<file path="config.mk">
export PLATFORM = ihp-sg13g2
export DESIGN_NAME = pipe_stage_skid
export DESIGN_NICKNAME = d
export VERILOG_FILES = /design/src/rtl/pipe_stage_skid.sv
export SDC_FILE = /design/constraint.sdc
export NUM_CORES = 1
export LEC_CHECK = 0
export BUFFER_PORTS_ARGS = -buffer_cell sg13g2_buf_1
export CORE_MARGIN = 24
export CORE_UTILIZATION = 40
export CTS_BUF_LIST = sg13g2_buf_4
export CTS_CLUSTER_DIAMETER = 100
export DETAILED_ROUTE_END_ITERATION = 8
export PLACE_DENSITY = 0.65
export SYNTH_ARGS = -nofsm -noshare
export SYNTH_HDL_FRONTEND = slang
export SYNTH_SLANG_ARGS = --single-unit
</file>
<file path="constraint.sdc">
create_clock -name clk_i -period 1.4 [get_ports clk_i]
set_input_delay 0.07 -clock clk_i [delete_from_list [all_inputs] [get_ports clk_i]]
set_output_delay 0.07 -clock clk_i [all_outputs]
set_load 0.05 [all_outputs]
</file>
<file path="src/rtl/pipe_stage_skid.sv">
// Handshaked pipeline stage register with optional 2-entry skid buffer.
// Opaque DW-bit payload, valid/ready flow control and synchronous flush.
`timescale 1ns/1ps

module pipe_stage_skid #(
    parameter int unsigned DW             = 32,
    parameter bit          SKID_EN        = 1'b1,
    parameter bit          CLEAR_ON_FLUSH = 1'b0
) (
    input  logic          clk_i,
    input  logic          rst_i,
    input  logic          flush_i,
    input  logic          in_valid_i,
    output logic          in_ready_o,
    input  logic [DW-1:0] in_data_i,
    output logic          out_valid_o,
    input  logic          out_ready_i,
    output logic [DW-1:0] out_data_o,
    output logic [1:0]    occupancy_o
);

    typedef enum logic [1:0] {
        EMPTY = 2'd0,
        FULL  = 2'd1,
        SKID  = 2'd2
    } state_t;

    state_t        state_q;
    logic [DW-1:0] main_q;
    logic [DW-1:0] skid_q;
    logic          valid_q;
    logic          ready_q;
    logic [1:0]    occ_q;
    logic          in_fire;

    assign in_fire = in_valid_i & in_ready_o;

    // With the skid buffer, upstream ready is a flop so out_ready_i never
    // reaches in_ready_o combinationally; without it, ready looks through.
    assign in_ready_o  = SKID_EN ? ready_q : (~valid_q | out_ready_i);
    assign out_valid_o = valid_q;
    assign out_data_o  = main_q;
    assign occupancy_o = occ_q;

    always_ff @(posedge clk_i or posedge rst_i) begin
        if (rst_i) begin
            state_q <= EMPTY;
            main_q  <= '0;
            skid_q  <= '0;
            valid_q <= 1'b0;
            ready_q <= 1'b1;
            occ_q   <= 2'd0;
        end else if (flush_i) begin
            state_q <= EMPTY;
            valid_q <= 1'b0;
            ready_q <= 1'b1;
            occ_q   <= 2'd0;
            if (CLEAR_ON_FLUSH) begin
                main_q <= '0;
                skid_q <= '0;
            end
        end else begin
            case (state_q)
                EMPTY: begin
                    if (in_fire) begin
                        main_q  <= in_data_i;
                        state_q <= FULL;
                        valid_q <= 1'b1;
                        occ_q   <= 2'd1;
                    end
                end
                FULL: begin
                    if (in_fire && out_ready_i) begin
                        main_q <= in_data_i;
                    end else if (out_ready_i) begin
                        state_q <= EMPTY;
                        valid_q <= 1'b0;
                        occ_q   <= 2'd0;
                    end else if (in_fire && SKID_EN) begin
                        skid_q  <= in_data_i;
                        state_q <= SKID;
                        ready_q <= 1'b0;
                        occ_q   <= 2'd2;
                    end
                end
                SKID: begin
                    if (out_ready_i) begin
                        main_q  <= skid_q;
                        state_q <= FULL;
                        ready_q <= 1'b1;
                        occ_q   <= 2'd1;
                    end
                end
                default: begin
                    state_q <= EMPTY;
                    valid_q <= 1'b0;
                    ready_q <= 1'b1;
                    occ_q   <= 2'd0;
                end
            endcase
        end
    end

endmodule

</file>
# Word-level counts from Yosys, hierarchy flattened
# Cells that the tools add are included.
[classes]
n_eq_ne = 14
mux = 22
bitwise_logic = 4
reduce_logical = 8
[ops]
columns = ["cell", "n"]
rows = [
  ["2-to-1 mux 32 bit", 3],
  ["one-hot mux 32 bit (3 select lines)", 1],
  ["!= test 3 bit, second input constant", 6],
  ["AND reduction 5 bit", 3],
  ["2-to-1 mux 2 bit", 6],
  ["!= test 2 bit, second input constant", 5],
  ["2-to-1 mux 1 bit", 9],
  ["AND reduction 4 bit", 2],
  ["one-hot mux 1 bit (3 select lines)", 2],
  ["one-hot mux 2 bit (3 select lines)", 1],
  ["!= test 4 bit, second input constant", 1],
  ["NOT 1 bit", 3],
  ["nonzero test 3 bit", 1],
  ["equality test 2 x 1 -> 1 bit, second input constant", 1],
  ["equality test 2 bit, second input constant", 1],
  ["logical NOT 2 bit", 1],
  ["AND 1 bit", 1],
  ["logical AND 1 bit", 1],
]
[word_totals]
ff_bits = 68
input_bits = 37
out_inout_bits = 36
wordCells = 53

# Depth between registers and ports, before layout
# Gate-level depths: netlist (run 1).
[depth]
word_depth = 6
ltp_mapped = 6
mapped_depth_nobuf = 4

# Worst setup path after synthesis (run 1)
# No wires, ideal clock.
[synth_timing]
path_kind = "flip-flop to flip-flop"
from = "reg occupancy_o[1] (netlist name)"
to = "reg main_q[0] (netlist: out_data_o[0])"
setup_ns = 0.123
arrival_time_ns = 1.177
required_time_ns = 1.277
setup_slack_ns = 0.100
path_stages_with_launch = 7
path_buffers = 2
synth_period_minus_slack_ns = 1.300
cell_sequence = "dfrbpq_1 nor2b_2 buf_8 a22oi_1 a21oi_2 buf_8 mux2_1"
[synth_rtl]
columns = ["element", "line_no", "rtl"]
rows = [
  ["end signal: assignment", "66", "main_q <= in_data_i;"],
  ["end signal: assignment", "74", "main_q <= in_data_i;"],
  ["end signal: assignment", "88", "main_q <= skid_q;"],
  ["end: declaration", "29", "logic [DW-1:0] main_q;"],
]

# Worst setup path after layout (run 1)
[layout_timing]
from = "in out_ready_i"
to = "reg skid_q[16]"
[layout_via]
elab_chain_cells = 3
word_cells_on_any_way = 4
classes_between = "bitwise: 2; reduce/logical: 2"
[layout_rtl]
columns = ["element", "line_no", "rtl"]
rows = [
  ["start: declaration", "17", "input logic out_ready_i,"],
  ["logical AND 1 bit", "73", "if (in_fire && out_ready_i) begin"],
  ["NOT 1 bit (no source line)", "n/a", ""],
  ["AND reduction 5 bit (no source line) *", "n/a", ""],
  ["end signal: assignment", "80", "skid_q <= in_data_i;"],
  ["end: declaration", "30", "logic [DW-1:0] skid_q;"],
]
# Mark *: on every way between the ends. The rest lies on a longest branch, timed or not.
# A chain may end at the register's enable or synchronous reset.

==> results.json, run 1 <==
{
  "hold_class": "input pin to asynchronous set/reset pin",
  "io_pins": 73,
  "numCtsBuffers": 17,
  "syn_area_um2": 5510,
  "via_count": 1992,
  "p_per_area_nw_per_um2": 793,
  "path_max_fanout": 8,
  "vdd_drop_max_v": 0.0131,
  "ys.warnings.count": 1,
  "most-common-layout-cells": "mux2_1, buf_1, dfrbpq_1",
  "fmax_mhz": 792,
  "ys_seq_area_share_pct": 60.5,
  "multi_input_area_um2": 1990,
  "fill_cells": 703,
  "grt_pass1_wl_mm": 15.9,
  "dieWidth_um": 165,
  "required_ns": 1.57,
  "swShare_pct": 23.1,
  "htreeDepth": 4,
  "violations": "max-fanout violations",
  "worstPathArrival_ns": 1.43,
  "gp_congestion": 0.519,
  "cts_sinks": 68,
  "tns_ns": 0,
  "drt_iter0_drc": 84,
  "criticalPathCategory": "input pin to register",
  "routed_via_density": 5.60,
  "synth_cells": 202,
  "synth.net_count": 239,
  "fin_crit_ns": 1.26,
  "nets": 383,
  "post-route-period-util_pct": 90.2,
  "grt_max_degree": 17,
  "coreArea_um2": 13300,
  "n_antenna_cell": 0,
  "ys_seq_elements": 68,
  "synthToLayoutAreaGrowth_pct": 27.7,
  "crit_path_end_kind": "register",
  "p_clk_share_pct": 17.0,
  "cts_buffer_depth": 2,
  "synth_cell_type_count": 21,
  "start_kind": "input pin",
  "power.leakage_nw": 443,
  "cts_tree": "done",
  "syn_avg_cell_area_um2": 27.3,
  "total_power_mw": 5.57,
  "maxCapViolCount": 0,
  "drtPass1Iterations": 4,
  "dp_cells": 293,
  "wl_mm": 10.3,
  "instances_no_fill": 356,
  "relSlewSlack_pct": 88.5,
  "wl_per_cell_um": 28.9,
  "final_max_slew_viol_count": 0,
  "drc": 0,
  "antenna_found_initial": 0,
  "start_util_pct": 41.5,
  "die-area_um2": 27300,
  "hpwl_mm": 7.61,
  "status": "complete, but fails checks",
  "mostFrequentLayoutCell": "mux2_1",
  "final-seq-area_um2": 3330,
  "clk_latency_ns": 0.28,
  "fanout_violations": 1,
  "whs_ns": 0.0816,
  "finalHoldViolations": 0,
  "finalSetupViolCount": 0,
  "comb_power_share_pct": 20.1,
  "numPortBuffers": 72,
  "rows": 30,
  "ant_nets": 0,
  "path_clk_slew_ns": 0.04,
  "p_int_mw": 4.29,
  "grt_overflow": 0,
  "cts_setup_buffers": 0,
  "clockRootBuffer": "buf_4",
  "grt.total_usage_pct": 5.47,
  "tap_cells": 0,
  "p_sw_mw": 1.29,
  "die_h_um": 165,
  "skew_ns": 0.00493,
  "drive_gt1_share_pct": 9.55,
  "grt_pass1_vias": 2320,
  "p_seq_share_pct": 62.9,
  "worstMarginPinSlew_ns": 0.288,
  "rsz0062_at_grt": "false"
}
## critical path: stages
cell and delay [ns]:
dlygate4sd3_1 0.36, buf_1 0.13, nand3b_1 0.15, or4_1 0.31, buf_1 0.23, mux2_1 0.18
## path summary, 6_finish.rpt
check                      slack (ns)  cells past startpoint           start             end
max                              0.14                      6     out_ready_i      skid_q[16]
min                              0.08                      2           rst_i  out_data_o[10]
max reg2reg                      0.14                      4  occupancy_o[0]      skid_q[16]
min reg2reg                      0.32                      1   out_data_o[3]   out_data_o[3]
max in group asynchronous        0.89                      4           rst_i   out_data_o[2]
min in group clk_i               0.12                      4      in_valid_i  occupancy_o[0]
## layer usage
| metal | global-route usage [%] | wire length [µm] | vias up |
|---|---|---|---|
| Metal2 | 13.1 | 5400 | 905 |
| Metal1 | - | - | 1082 |
| Metal5 | 0 | 0 | - |
| Metal3 | 9.17 | 4880 | 5 |
| Metal4 | 0 | 19 | 0 |
## kinds of logic (layout without fill, tap and decap cells)
| logic type | after synthesis | after routing | synth area share, % |
|---|---|---|---|
| AO/OA/AOI/OAI | 8 | 8 | 1.51 |
| buffers and inverters | 14 | 168 | 3.33 |
| multiplexers | 96 | 96 | 31.7 |
| flip-flops | 68 | 68 | 60.5 |
| AND/OR/NAND/NOR | 16 | 16 | 2.93 |
## state kept, by name (all words and copies together) (netlist names)
signal,flops
out_valid_o,1
in_ready_o,1
skid_q,32
out_data_o,32
occupancy_o,2
## final cells by class
cell class / count / area share [%]
clock inverters: 12 / 0.929
repair buffers: 136 / 19.6
flip-flops and latches: 68 / 47.4
clock buffers: 17 / 3.51
inverters: 3 / 0.258
multi-input cells: 120 / 28.3
## cell usage after synthesis, drive strengths merged
cell type	count	area share, %
a21o	1	0.23
a21oi	5	0.92
a22oi	1	0.20
buf	11	3.0
dfrbpq	68	60
inv	3	0.30
mux2	96	32
nand2	1	0.13
nand2b	1	0.16
nand3b	4	0.92
nor2	4	0.53
nor2b	2	0.40
nor3	2	0.33
o21ai	1	0.16
or2	1	0.20
or4	1	0.26
## stage by stage
step / instance area, µm² / utilization, % / setup WS (ns)
6_report: 7030 / 52.9 / 0.137
5_1_grt: 7030 / 52.9 / 0.00617
4_1_cts: 7030 / 52.9 / 0.111
3_5_place_dp: 6160 / 46.4 / 0.145
3_3_place_gp: 6160 / 46.4 / 0.132
2_1_floorplan: 5510 / - / 0.0998
## timing repair
item                       in CTS  in global routing
hold endpoints to repair       36                  0
setup endpoints to repair       0                  0
hold buffers                   34                  0
gates resized for setup         0                  0
## power by group through the flow
| stage | Clock [mW] | Combinational, mW | Sequential, mW |
|---|---|---|---|
| floorplan | 0 | 0.429 | 3.88 |
| global placement | 0 | 1.07 | 3.53 |
| detailed placement | 0 | 1.07 | 3.54 |
| CTS | 0.971 | 1.14 | 3.51 |
| global route | 1.05 | 1.21 | 3.56 |
| finish | 0.945 | 1.12 | 3.51 |
No activity file was read; power rests on OpenSTA's default activity.
==> inputs of run 2 (changes only) <==
PLACE_DENSITY = not set   (was 0.65)
clock period = 1.6 ns   (was 1.4 ns; I/O delays follow)
==> run 2 against run 1 <==
The flow still finishes with violations (max-fanout violations). Sequential power shrank 13%. Utilization is 0.67 points lower. Global-route usage decreased by 0.17 points. Critical path type is now register to register.
==> results.json, run 2 (synthesis results as in run 1) <==
{
  "status": "complete, but fails checks",
  "violations": "max-fanout violations",
  "dr.max_layer_used": "Metal4",
  "cts_sinks": 68,
  "clockRootBuffer": "buf_4",
  "fill_cells": 708,
  "die-area_um2": 27300,
  "fin_crit_ns": 1.27,
  "grt_overflow": 0,
  "p_seq_share_pct": 63.3,
  "p_int_mw": 3.73,
  "numCtsBuffers": 17,
  "routed_via_density": 5.56,
  "path_max_fanout": 8,
  "hold_class": "input pin to register",
  "cts_buffer_depth": 2,
  "worstMarginPinSlew_ns": 0.264,
  "mostFrequentLayoutCell": "buf_1",
  "start_kind": "register",
  "path_clk_slew_ns": 0.04,
  "via_count": 1970,
  "criticalPathCategory": "register to register",
  "n_antenna_cell": 0,
  "wirelength_metal2_mm": 5.10,
  "dr_wl_metal4_um": 60,
  "most-common-layout-cells": "buf_1, mux2_1, dfrbpq_1",
  "place_worst_setup_slack_ns": 0.338,
  "required_ns": 1.76,
  "start_util_pct": 41.5,
  "numPortBuffers": 72,
  "tap_cells": 0,
  "cts_tree": "done",
  "holdBufCountCts": 26,
  "nets": 381,
  "drt_iter0_drc": 92,
  "dieWidth_um": 165,
  "final-seq-area_um2": 3330,
  "fanout_violations": 1,
  "instances_no_fill": 354,
  "reg2reg_from": "occupancy_o[0]",
  "tns_ns": 0,
  "cts_setup_buffers": 0,
  "die_h_um": 165,
  "post-route-period-util_pct": 79.4,
  "finalHoldViolations": 0,
  "clk_latency_ns": 0.29,
  "p_sw_mw": 1.11,
  "final_area_um2": 6940,
  "placed_cell_area_um2": 6110,
  "multi_input_area_um2": 1990,
  "wl_mm": 9.89,
  "vdd_drop_max_v": 0.00732,
  "rsz0062_at_grt": "false",
  "dp_cells": 293,
  "crit_path_end_kind": "register",
  "r2r_cells": 6,
  "rr_endpoint": "out_data_o[3]",
  "htreeDepth": 4,
  "hold_start": "in_data_i[9]",
  "hold_depth": 2,
  "skew_ns": 0.00959,
  "wl_per_cell_um": 27.9,
  "antenna_found_initial": 0,
  "cts_resized": 0,
  "comb_power_share_pct": 19.8,
  "grt_pass1_vias": 2320,
  "fmax_mhz": 787,
  "r2r_slack_ns": 0.33,
  "grt_pass1_wl_mm": 15.5,
  "total_power_mw": 4.85,
  "synthToLayoutAreaGrowth_pct": 26.1,
  "hpwl_mm": 7.46,
  "ant_nets": 0,
  "grt_max_degree": 17,
  "drtPass1Iterations": 4,
  "setup_ws_ns": 0.329,
  "p_clk_share_pct": 16.9,
  "grt.total_usage_pct": 5.30,
  "gp_congestion": 0.525,
  "drc": 0,
  "final_max_slew_viol_count": 0,
  "relSlewSlack_pct": 89.5,
  "p_per_area_nw_per_um2": 698,
  "power.leakage_nw": 446,
  "worstPathArrival_ns": 1.43,
  "route.metal3.wl_mm": 4.73,
  "drive_gt1_share_pct": 7.63,
  "maxCapViolCount": 0,
  "swShare_pct": 22.9,
  "hold_end": "skid_q[9]",
  "rows": 30,
  "coreArea_um2": 13300,
  "io_pins": 73,
  "finalSetupViolCount": 0
}
==> run 2: changes by cell type in the layout (fill, tap and decap cells not counted), sizes merged <==
| cell | before | now |
|---|---|---|
| dlygate4sd3 | 34 | 32 |
==> run 2: area by class of cell <==
type,instances,area share (%)
Clock buffer,17,3.55
Clock inverter,12,0.941
Inverter,3,0.235
Multi-Input combinational cell,120,28.7
Sequential cell,68,48.0
Timing Repair Buffer,134,18.6
==> run 2: worst max path at each step <==
stage / startpoint / end / slack, ns / depth (start not counted)
CTS: occupancy_o[0] / skid_q[9] / 0.32 / 4
floorplan: rst_i / in_ready_o / 0.12 / 1
global route: occupancy_o[0] / out_data_o[10] / 0.22 / 6
detailed placement: occupancy_o[0] / out_data_o[3] / 0.34 / 6
global placement: occupancy_o[0] / skid_q[12] / 0.38 / 4
finish: occupancy_o[0] / out_data_o[3] / 0.33 / 6
==> run 2: critical path, stage by stage (launching register included) <==
cell and delay (ns):
dfrbpq_1 0.25, nor2b_2 0.16, a22oi_1 0.13, a21oi_2 0.11, buf_8 0.11, buf_1 0.19
mux2_1 0.20
==> run 2: power by group through the flow <==
| stage | registers (mW) | logic [mW] | clock network [mW] |
|---|---|---|---|
| final | 3.07 | 0.959 | 0.818 |
| after global routing | 3.12 | 1.03 | 0.912 |
| after CTS | 3.07 | 0.967 | 0.838 |
| after detailed placement | 3.09 | 0.925 | 0 |
| after global placement | 3.09 | 0.918 | 0 |
| after floorplan | 3.40 | 0.375 | 0 |
==> run 2: metrics by stage <==
step,utilization [%],hold WS [ns]
2_1_floorplan,-,0.133
4_1_cts,51.5,0.00108
3_3_place_gp,46.0,0.279
3_5_place_dp,46.0,0.286
5_1_grt,52.3,0.00613
6_report,52.3,0.0216
==> run 2: routing by layer <==
metal	up-vias	track usage, %
Metal2	883	12.2
Metal3	11	9.28
Metal1	1076	-
Metal4	0	0
Metal5	-	0
